===== config.mk =====
export PLATFORM = asap7
export DESIGN_NAME = cdb_arbiter
export DESIGN_NICKNAME = d
export VERILOG_FILES = /design/src/rtl/cdb_arbiter.sv
export SDC_FILE = /design/constraint.sdc
export NUM_CORES = 1
export LEC_CHECK = 0
export ABC_CLOCK_PERIOD_IN_PS = 310
export BUFFER_PORTS_ARGS = -buffer_cell BUFx2_ASAP7_75t_R
export CELL_PAD_IN_SITES_DETAIL_PLACEMENT = 0
export CELL_PAD_IN_SITES_GLOBAL_PLACEMENT = 1
export CORE_MARGIN = 1
export CORE_UTILIZATION = 45
export CORNER = BC
export CTS_CLUSTER_SIZE = 20
export DETAILED_ROUTE_END_ITERATION = 8
export GPL_ROUTABILITY_DRIVEN = 0
export PLACE_DENSITY_LB_ADDON = 0.1
export SLEW_MARGIN = 20
export SYNTH_ARGS = -nofsm -noshare
export SYNTH_HDL_FRONTEND = slang
export SYNTH_SLANG_ARGS = --single-unit

===== constraint.sdc =====
# times in ps, capacitances in fF
create_clock -name clk -period 310 [get_ports clk]
set_input_delay 31 -clock clk [delete_from_list [all_inputs] [get_ports clk]]
set_output_delay 31 -clock clk [all_outputs]
set_load 2 [all_outputs]

===== src/rtl/cdb_arbiter.sv =====
`default_nettype none
// +--------------------------------------------------------------------------+
// | Module   : cdb_arbiter                                                   |
// | Purpose  : Buffers per-channel FU results and broadcasts one per cycle   |
// |            on the common data bus (round-robin, or fixed priority when   |
// |            CDB_ARB_FIXED_PRIO_EN is defined).                            |
// | Revision : 1.0 - initial release                                         |
// +--------------------------------------------------------------------------+
module cdb_arbiter #(
  parameter int N_CH   = 4,
  parameter int W_DATA = 32,
  parameter int W_TAG  = 6,
  parameter int DEPTH  = 2
) (
  input  logic                   clk,
  input  logic                   reset,
  input  logic [N_CH-1:0]        fu_valid,
  input  logic [N_CH*W_DATA-1:0] fu_data,
  input  logic [N_CH*W_TAG-1:0]  fu_tag,
  input  logic [N_CH-1:0]        fu_branch,
  input  logic [N_CH-1:0]        fu_taken,
  output logic [N_CH-1:0]        fu_done,
  input  logic                   flush,
  output logic [W_DATA-1:0]      cdb_data,
  output logic [W_TAG-1:0]       cdb_tag,
  output logic                   cdb_valid,
  output logic                   cdb_branch,
  output logic                   cdb_branch_taken,
  output logic [N_CH-1:0]        cdb_grant
);

  localparam int PTR_W = (DEPTH > 1) ? $clog2(DEPTH) : 1;
  localparam int CNT_W = $clog2(DEPTH + 1);
  localparam int IDX_W = (N_CH > 1) ? $clog2(N_CH) : 1;
  localparam int ENT_W = W_DATA + W_TAG + 2;

  logic [N_CH-1:0]            push;
  logic [N_CH-1:0]            nonempty;
  logic [N_CH-1:0]            grant;
  logic [N_CH-1:0][ENT_W-1:0] head;
  logic [IDX_W-1:0]           sel;
  logic                       any_raw;
  logic                       any;
  logic [ENT_W-1:0]           head_sel;

  logic [W_DATA-1:0] data_q;
  logic [W_TAG-1:0]  tag_q;
  logic              valid_q;
  logic              branch_q;
  logic              taken_q;
  logic [N_CH-1:0]   grant_q;

  function automatic logic [PTR_W-1:0] ptr_inc(input logic [PTR_W-1:0] p);
    return (p == PTR_W'(DEPTH - 1)) ? '0 : p + PTR_W'(1);
  endfunction

  for (genvar i = 0; i < N_CH; i++) begin : g_ch
    logic [ENT_W-1:0] mem_q [DEPTH];
    logic [PTR_W-1:0] wptr_q;
    logic [PTR_W-1:0] rptr_q;
    logic [CNT_W-1:0] cnt_q;

    // A full buffer stays not-ready even if its head is popped this cycle.
    assign fu_done[i]  = (cnt_q != CNT_W'(DEPTH));
    assign nonempty[i] = (cnt_q != '0);
    assign push[i]     = fu_valid[i] & fu_done[i] & ~flush;
    assign head[i]     = mem_q[rptr_q];

    always_ff @(posedge clk) begin
      if (push[i]) begin
        mem_q[wptr_q] <= {fu_branch[i], fu_taken[i],
                          fu_tag[i*W_TAG +: W_TAG], fu_data[i*W_DATA +: W_DATA]};
      end
    end

    always_ff @(posedge clk) begin
      if (reset || flush) begin
        wptr_q <= '0;
        rptr_q <= '0;
        cnt_q  <= '0;
      end else begin
        if (push[i])  wptr_q <= ptr_inc(wptr_q);
        if (grant[i]) rptr_q <= ptr_inc(rptr_q);
        case ({push[i], grant[i]})
          2'b10:   cnt_q <= cnt_q + CNT_W'(1);
          2'b01:   cnt_q <= cnt_q - CNT_W'(1);
          default: cnt_q <= cnt_q;
        endcase
      end
    end
  end

`ifdef CDB_ARB_FIXED_PRIO_EN
  always_comb begin
    any_raw = 1'b0;
    sel     = '0;
    for (int k = N_CH - 1; k >= 0; k--) begin
      if (nonempty[k]) begin
        any_raw = 1'b1;
        sel     = IDX_W'(k);
      end
    end
  end
`else
  logic [IDX_W-1:0] rr_q;
  logic [IDX_W-1:0] cand;

  // Search begins one past the last granted channel.
  always_comb begin
    any_raw = 1'b0;
    sel     = '0;
    cand    = '0;
    for (int k = 1; k <= N_CH; k++) begin
      cand = IDX_W'((int'(rr_q) + k) % N_CH);
      if (!any_raw && nonempty[cand]) begin
        any_raw = 1'b1;
        sel     = cand;
      end
    end
  end

  always_ff @(posedge clk) begin
    if (reset) begin
      rr_q <= IDX_W'(N_CH - 1);
    end else if (any) begin
      rr_q <= sel;
    end
  end
`endif

  assign any      = any_raw & ~flush;
  assign grant    = any ? (N_CH'(1) << sel) : '0;
  assign head_sel = head[sel];

  always_ff @(posedge clk) begin
    if (reset) begin
      valid_q  <= 1'b0;
      branch_q <= 1'b0;
      taken_q  <= 1'b0;
      grant_q  <= '0;
      data_q   <= '0;
      tag_q    <= '0;
    end else begin
      valid_q  <= any;
      grant_q  <= grant;
      branch_q <= any & head_sel[ENT_W-1];
      taken_q  <= any & head_sel[ENT_W-2];
      if (any) begin
        data_q <= head_sel[W_DATA-1:0];
        tag_q  <= head_sel[W_DATA +: W_TAG];
      end
    end
  end

  assign cdb_data         = data_q;
  assign cdb_tag          = tag_q;
  assign cdb_valid        = valid_q;
  assign cdb_branch       = branch_q;
  assign cdb_branch_taken = taken_q;
  assign cdb_grant        = grant_q;

endmodule
`default_nettype wire


# Word-level counts from Yosys, hierarchy flattened
# Memory sizes are Yosys's and may differ from the RTL's. A register that Yosys moved wholly into a read port is not among the register bits.
# Index checks and enable logic that the tools add are counted.
word_totals:
  reg_bits: 63
  ramBits: 320
  in_bits: 167
  output_inout_bits: 49
  wordCells: 135
  memories: 4
op_classes:
  n_addsub: 20
  magnitude_cmp: 5
  eq_ne: 12
  n_shift: 1
  n_mux: 47
  bitwise: 12
  n_reduce_logical: 15
memory_table:
  columns: ["name", "words", "word_bits", "rd", "rd_ports_with_merged_regs", "write_ports", "line_no", "rtl"]
  rows:
  - ["g_ch[0].mem_q", 2, 40, 1, 1, 1, "58", "logic [ENT_W-1:0] mem_q [DEPTH];"]
  - ["g_ch[1].mem_q", 2, 40, 1, 1, 1, "58", null]
  - ["g_ch[2].mem_q", 2, 40, 1, 1, 1, "58", null]
  - ["g_ch[3].mem_q", 2, 40, 1, 1, 1, "58", null]
ops:
  columns: ["cell", "n"]
  rows:
  - ["$bmux 40 s2", 1]
  - ["$mux 40", 1]
  - ["$mux 1", 32]
  - ["$pmux 2 s2", 4]
  - ["$reduce_bool 2->1", 8]
  - ["$lt 2x3->1 const B", 5]
  - ["$add 2x1->2 const B", 6]
  - ["$and 1x1->1", 11]
  - ["$add 1x1->1 const B", 8]
  - ["$bmux 1 s2", 4]
  - ["$eq 2x1->1 const B", 4]
  - ["$eq 2x2->1 const B", 4]
  - ["$mux 2", 4]
  - ["$ne 2x2->1 const B", 4]
  - ["$sub 2x1->2 const B", 4]
  - ["$add 2x2->2 const B", 2]
  - ["$mux 4", 1]
  - ["$shl 1x2->4 const A", 1]
  - ["$logic_and 1x1->1", 3]
  - ["$logic_not 1->1", 3]
  - ["$logic_or 1x1->1", 1]
  - ["$not 1->1", 1]

# Logic depth before layout (Yosys ltp)
logic_depth:
  word_depth: 17
  mapped_depth: 9
  depth_no_buf: 6

# Worst setup path before layout
# No wires, ideal clock.
synth_timing:
  path_kind: "reg2reg"
  from: "reg g_ch[3].cnt_q[1]"
  to: "reg data_q[23], in the netlist cdb_data[23]"
  setup_time_ps: 15.0
  arrival_time_ps: 215.7
  required_ps: 295.0
  path_slack_ps: 79.3
  path_stages_with_launch: 8
  path_buffers: 1
  synth_period_minus_slack_ps: 230.7
  path_cell_list: "DFFHQNx1 > NAND2x2 > AOI211x1 > OR2x6 > BUFx3 > OR4x1 > OAI21x1 > OA21x2"
synth_between:
  elab_chain_len: 15
  word_cells_on_any_way: 26
  cone_classes: "mux (18); bitwise (1); reduce/logical (7)"
synth_rtl:
  columns: ["element", "line_no", "rtl"]
  rows:
  - ["start, declared", "61", "logic [CNT_W-1:0] cnt_q;"]
  - ["start signal, assigned", "85", "2'b10: cnt_q <= cnt_q + CNT_W'(1);"]
  - ["start signal, assigned", "86", "2'b01: cnt_q <= cnt_q - CNT_W'(1);"]
  - ["start signal, assigned", "87", "default: cnt_q <= cnt_q;"]
  - ["$reduce_bool 2->1 (*)", "65", "assign nonempty[i] = (cnt_q != '0);"]
  - ["$bmux 1 s2", "115", "if (!any_raw && nonempty[cand]) begin"]
  - ["$mux 1 (not written as such)", "115", null]
  - ["$mux 1", "115", null]
  - ["$logic_not 1->1", "115", null]
  - ["$logic_and 1x1->1", "115", null]
  - ["$mux 1", "115", null]
  - ["$logic_not 1->1", "115", null]
  - ["$logic_and 1x1->1", "115", null]
  - ["$mux 1", "115", null]
  - ["$logic_not 1->1", "115", null]
  - ["$logic_and 1x1->1", "115", null]
  - ["$mux 2", "115", null]
  - ["$bmux 40 s2", "133", "assign head_sel = head[sel];"]
  - ["$mux 40 (not written as such)", "133", null]
  - ["end signal, assigned", "149", "data_q <= head_sel[W_DATA-1:0];"]
  - ["end, declared", "46", "logic [W_DATA-1:0] data_q;"]
# Every way passes the cells marked *; elsewhere a longest branch is shown, timed or not. The select of a mux whose other input is x is not followed.
# A chain may end at the register's enable or synchronous reset.

# Worst setup path after layout
layout_timing:
  from: "reg g_ch[1].cnt_q[1]"
  to: "reg data_q[3], in the netlist cdb_data[3]"
layout_between:
  elab_chain_len: 15
  word_cells_on_any_way: 26
  cone_classes: "mux (18); bitwise (1); reduce/logical (7)"
layout_rtl:
  columns: ["element", "line_no"]
  rows:
  - ["start, declared", "61"]
  - ["start signal, assigned", "85"]
  - ["start signal, assigned", "86"]
  - ["start signal, assigned", "87"]
  - ["$reduce_bool 2->1 (*)", "65"]
  - ["$bmux 1 s2", "115"]
  - ["$mux 1 (not written as such)", "115"]
  - ["$mux 1", "115"]
  - ["$logic_not 1->1", "115"]
  - ["$logic_and 1x1->1", "115"]
  - ["$mux 1", "115"]
  - ["$logic_not 1->1", "115"]
  - ["$logic_and 1x1->1", "115"]
  - ["$mux 1", "115"]
  - ["$logic_not 1->1", "115"]
  - ["$logic_and 1x1->1", "115"]
  - ["$mux 2", "115"]
  - ["$bmux 40 s2", "133"]
  - ["$mux 40 (not written as such)", "133"]
# Marked as above.

==> reports/results.ini <==
[synthesis]
synthesis.nets = 2104
netlist_instances = 1937
synth_seq_area_share_pct = 44.0
yosysUniqueCellTypes = 40
synth_ff_type = DFFHQNx1
syn_avg_cell_area_um2 = 0.132
synth_seq_cells = 387
async_flop_share_pct = 0
netlist_area_um2 = 257
ys_warn_count = 1

[power]
leakagePower_uw = 0.198
ir_drop_v = 0.00574
p_per_area_mw_per_mm2 = 18200

[worst_setup_path]
cp_cell_sequence = NAND2x1 -> AOI22x1 -> AOI21x1 -> BUFx6f -> BUFx6f -> AOI221x1 -> OA211x2 -> OA31x2
required_ps = 376
cp.arrival_ps = 352
r2r_setup_slack_ps = 25
critPathCaptureType = flip-flop
crit_top_cell = BUFx6f
worstSetupPathType = flip-flop to flip-flop
slowest_delay_ps = 51
slowest_stage = DFFHQNx1
start_kind = flip-flop
crit_buf_inv = 2
cp_top_family = compound AO/OA/AOI/OAI gates
crit_path_max_fanout = 31

[detailed_routing]
drc_errors = 0
avgRoutedWirePerCell_um = 2.37
m4WireLength_um = 493
drt_iter0_markers = 491
dr_total_vias = 20100
first_pass_iters = 4
m2Wirelength_um = 2780
ant_nets = 0
wl_m3_um = 3450
via_per_inst = 6.94
wirelength_um = 6890

[cells_and_area]
fill_cells = 3038
regArea_um2 = 113
drive_gt1_share_pct = 44.6
final_util_pct = 57.7
multi_input_area_um2 = 129
diodes = 0
layout_common_cells = BUFx2 (861), AO21x1 (483), DFFHQNx1 (387)
fin_cells = 2904
synthToLayoutAreaGrowth_pct = 27.2
num-nets-final = 2890
mostFrequentLayoutCell = BUFx2

[timing]
hold_viol_final = 0
fin_hold_ws_ps = 2.54
worst_pin_slew_ps = 168
drv_slew = 0
fmax_mhz = 3500
setup_viol = 0
setup_tns_ps = 0
relSlewSlack_pct = 47.5
final_min_period_over_clock_period_pct = 92.1
setup_ws_ps = 24.6
rsz0062_at_grt = no
fin_crit_ps = 285
worst_clock_skew_ps = 9.57

[global_routing]
grt_pass1_wl_um = 10100
grt_max_degree = 61
grt.overflow.total = 0
grt_usage_pct = 11.9
first_global_vias = 18200

[floorplan]
core_um2 = 566
die_h_um = 25.9
initial_core_util_pct = 45.4
ios = 216
die_w_um = 25.9
dieArea_um2 = 670
rows = 88

[clock_network]
cts.sinks = 387
tritoncts = built
clk_path_buf_depth = 3
cts_resized = 0
cts_buffers = 23
clk_latency_ps = 75
clk_pin_slew_ps = 13
htreeDepth = 1
cts_root_buf = BUFx8

[place]
placedCellCount = 2229
dp_hpwl_um = 4750
portBuffers = 215
place_ws_ps = 39.9

[min_path]
hold_class = input pin to flip-flop

[status]
status = completed

[run]
drv_cap = 0

## final cells by class
| class | count | share of cell area [%] |
|---|---|---|
| multi-input cells | 1320 | 39.5 |
| flip-flops and latches | 387 | 34.6 |
| repair buffers | 911 | 20.9 |
| clock buffers | 28 | 2.29 |
| well taps | 176 | 1.57 |
| inverters | 80 | 1.07 |
| clock inverters | 2 | 0.0670 |
## timing repair
action | CTS | global route
hold endpoints to repair | 333 | 114
setup buffers | 0 | 0
hold buffers | 454 | 191
## layer usage
layer | global-route usage (%) | part of all wire, % | vias up
M1 | - | - | 8120
M2 | 28.3 | 40 | 10900
M3 | 25.1 | 50 | 966
M4 | 2.30 | 7.2 | 158
M5 | 1.92 | 2.5 | 0
M6 | 0 | 0 | 0
M7 | 0 | 0 | -
## flip-flops by register name, summed over array words and instances (netlist names), named ones only
signal            flops
g_ch.cnt_q            8
cdb_branch_taken      1
g_ch.mem_q          320
cdb_data             32
g_ch.rptr_q           4
cdb_tag               6
cdb_grant             4
cdb_branch            1
g_ch.wptr_q           4
rr_q                  2
cdb_valid             1
## tightest hold or removal path: cells and delay by family
kind	cells	cell delay (ps)
buf+inv	3	38
compound gates	1	15
## path summary, 6_finish.rpt
check             cells after the start                           start                              to
setup reg to reg                      8   g_ch[1].cnt_q[1]$_SDFFE_PP0P_        cdb_data[3]$_SDFFE_PP0P_
hold reg to reg                       2  g_ch[3].mem_q[1][39]$_DFFE_PP_  g_ch[3].mem_q[1][39]$_DFFE_PP_
hold / removal                        4                      fu_data[3]   g_ch[0].mem_q[0][3]$_DFFE_PP_
setup / recovery                      8   g_ch[1].cnt_q[1]$_SDFFE_PP0P_        cdb_data[3]$_SDFFE_PP0P_
## synthesized netlist by cell type, drive strengths merged, types with 12 or more instances
master | number | area, um^2
AND2 | 157 | 13.7
DFFHQN | 387 | 113
AND3 | 49 | 4.29
OA31 | 24 | 5.25
OR4 | 16 | 1.63
OR3 | 12 | 1.05
AO21 | 484 | 42.4
AOI21 | 13 | 1.52
OA211 | 25 | 2.92
AOI211 | 48 | 8.40
NOR2 | 332 | 29.2
NAND2 | 49 | 4.34
BUF | 150 | 11.6
OA21 | 21 | 2.14
OAI21 | 16 | 1.87
INV | 80 | 3.50
## per-stage QoR
stage	power [uW]	instance area, um^2
2_1_floorplan	4050	257
3_3_place_gp	4300	272
3_5_place_dp	4310	272
4_1_cts	5840	312
5_1_grt	6080	326
6_report	5920	326
## logic make-up after synthesis
logic type / synth area share (%)
AO/OA/AOI/OAI: 27.0
buffers and inverters: 5.87
XOR/XNOR: 0.687
AND/OR/NAND/NOR: 22.5
flip-flops: 44.0
## report_power, final
part / leakage [uW] / internal [uW] / switching, uW
combinational: 0.130 / 1050 / 766
sequential: 0.0601 / 2500 / 270
clock: 0.00755 / 677 / 669
total: 0.198 / 4220 / 1700
(Power assumes the default switching activity.)
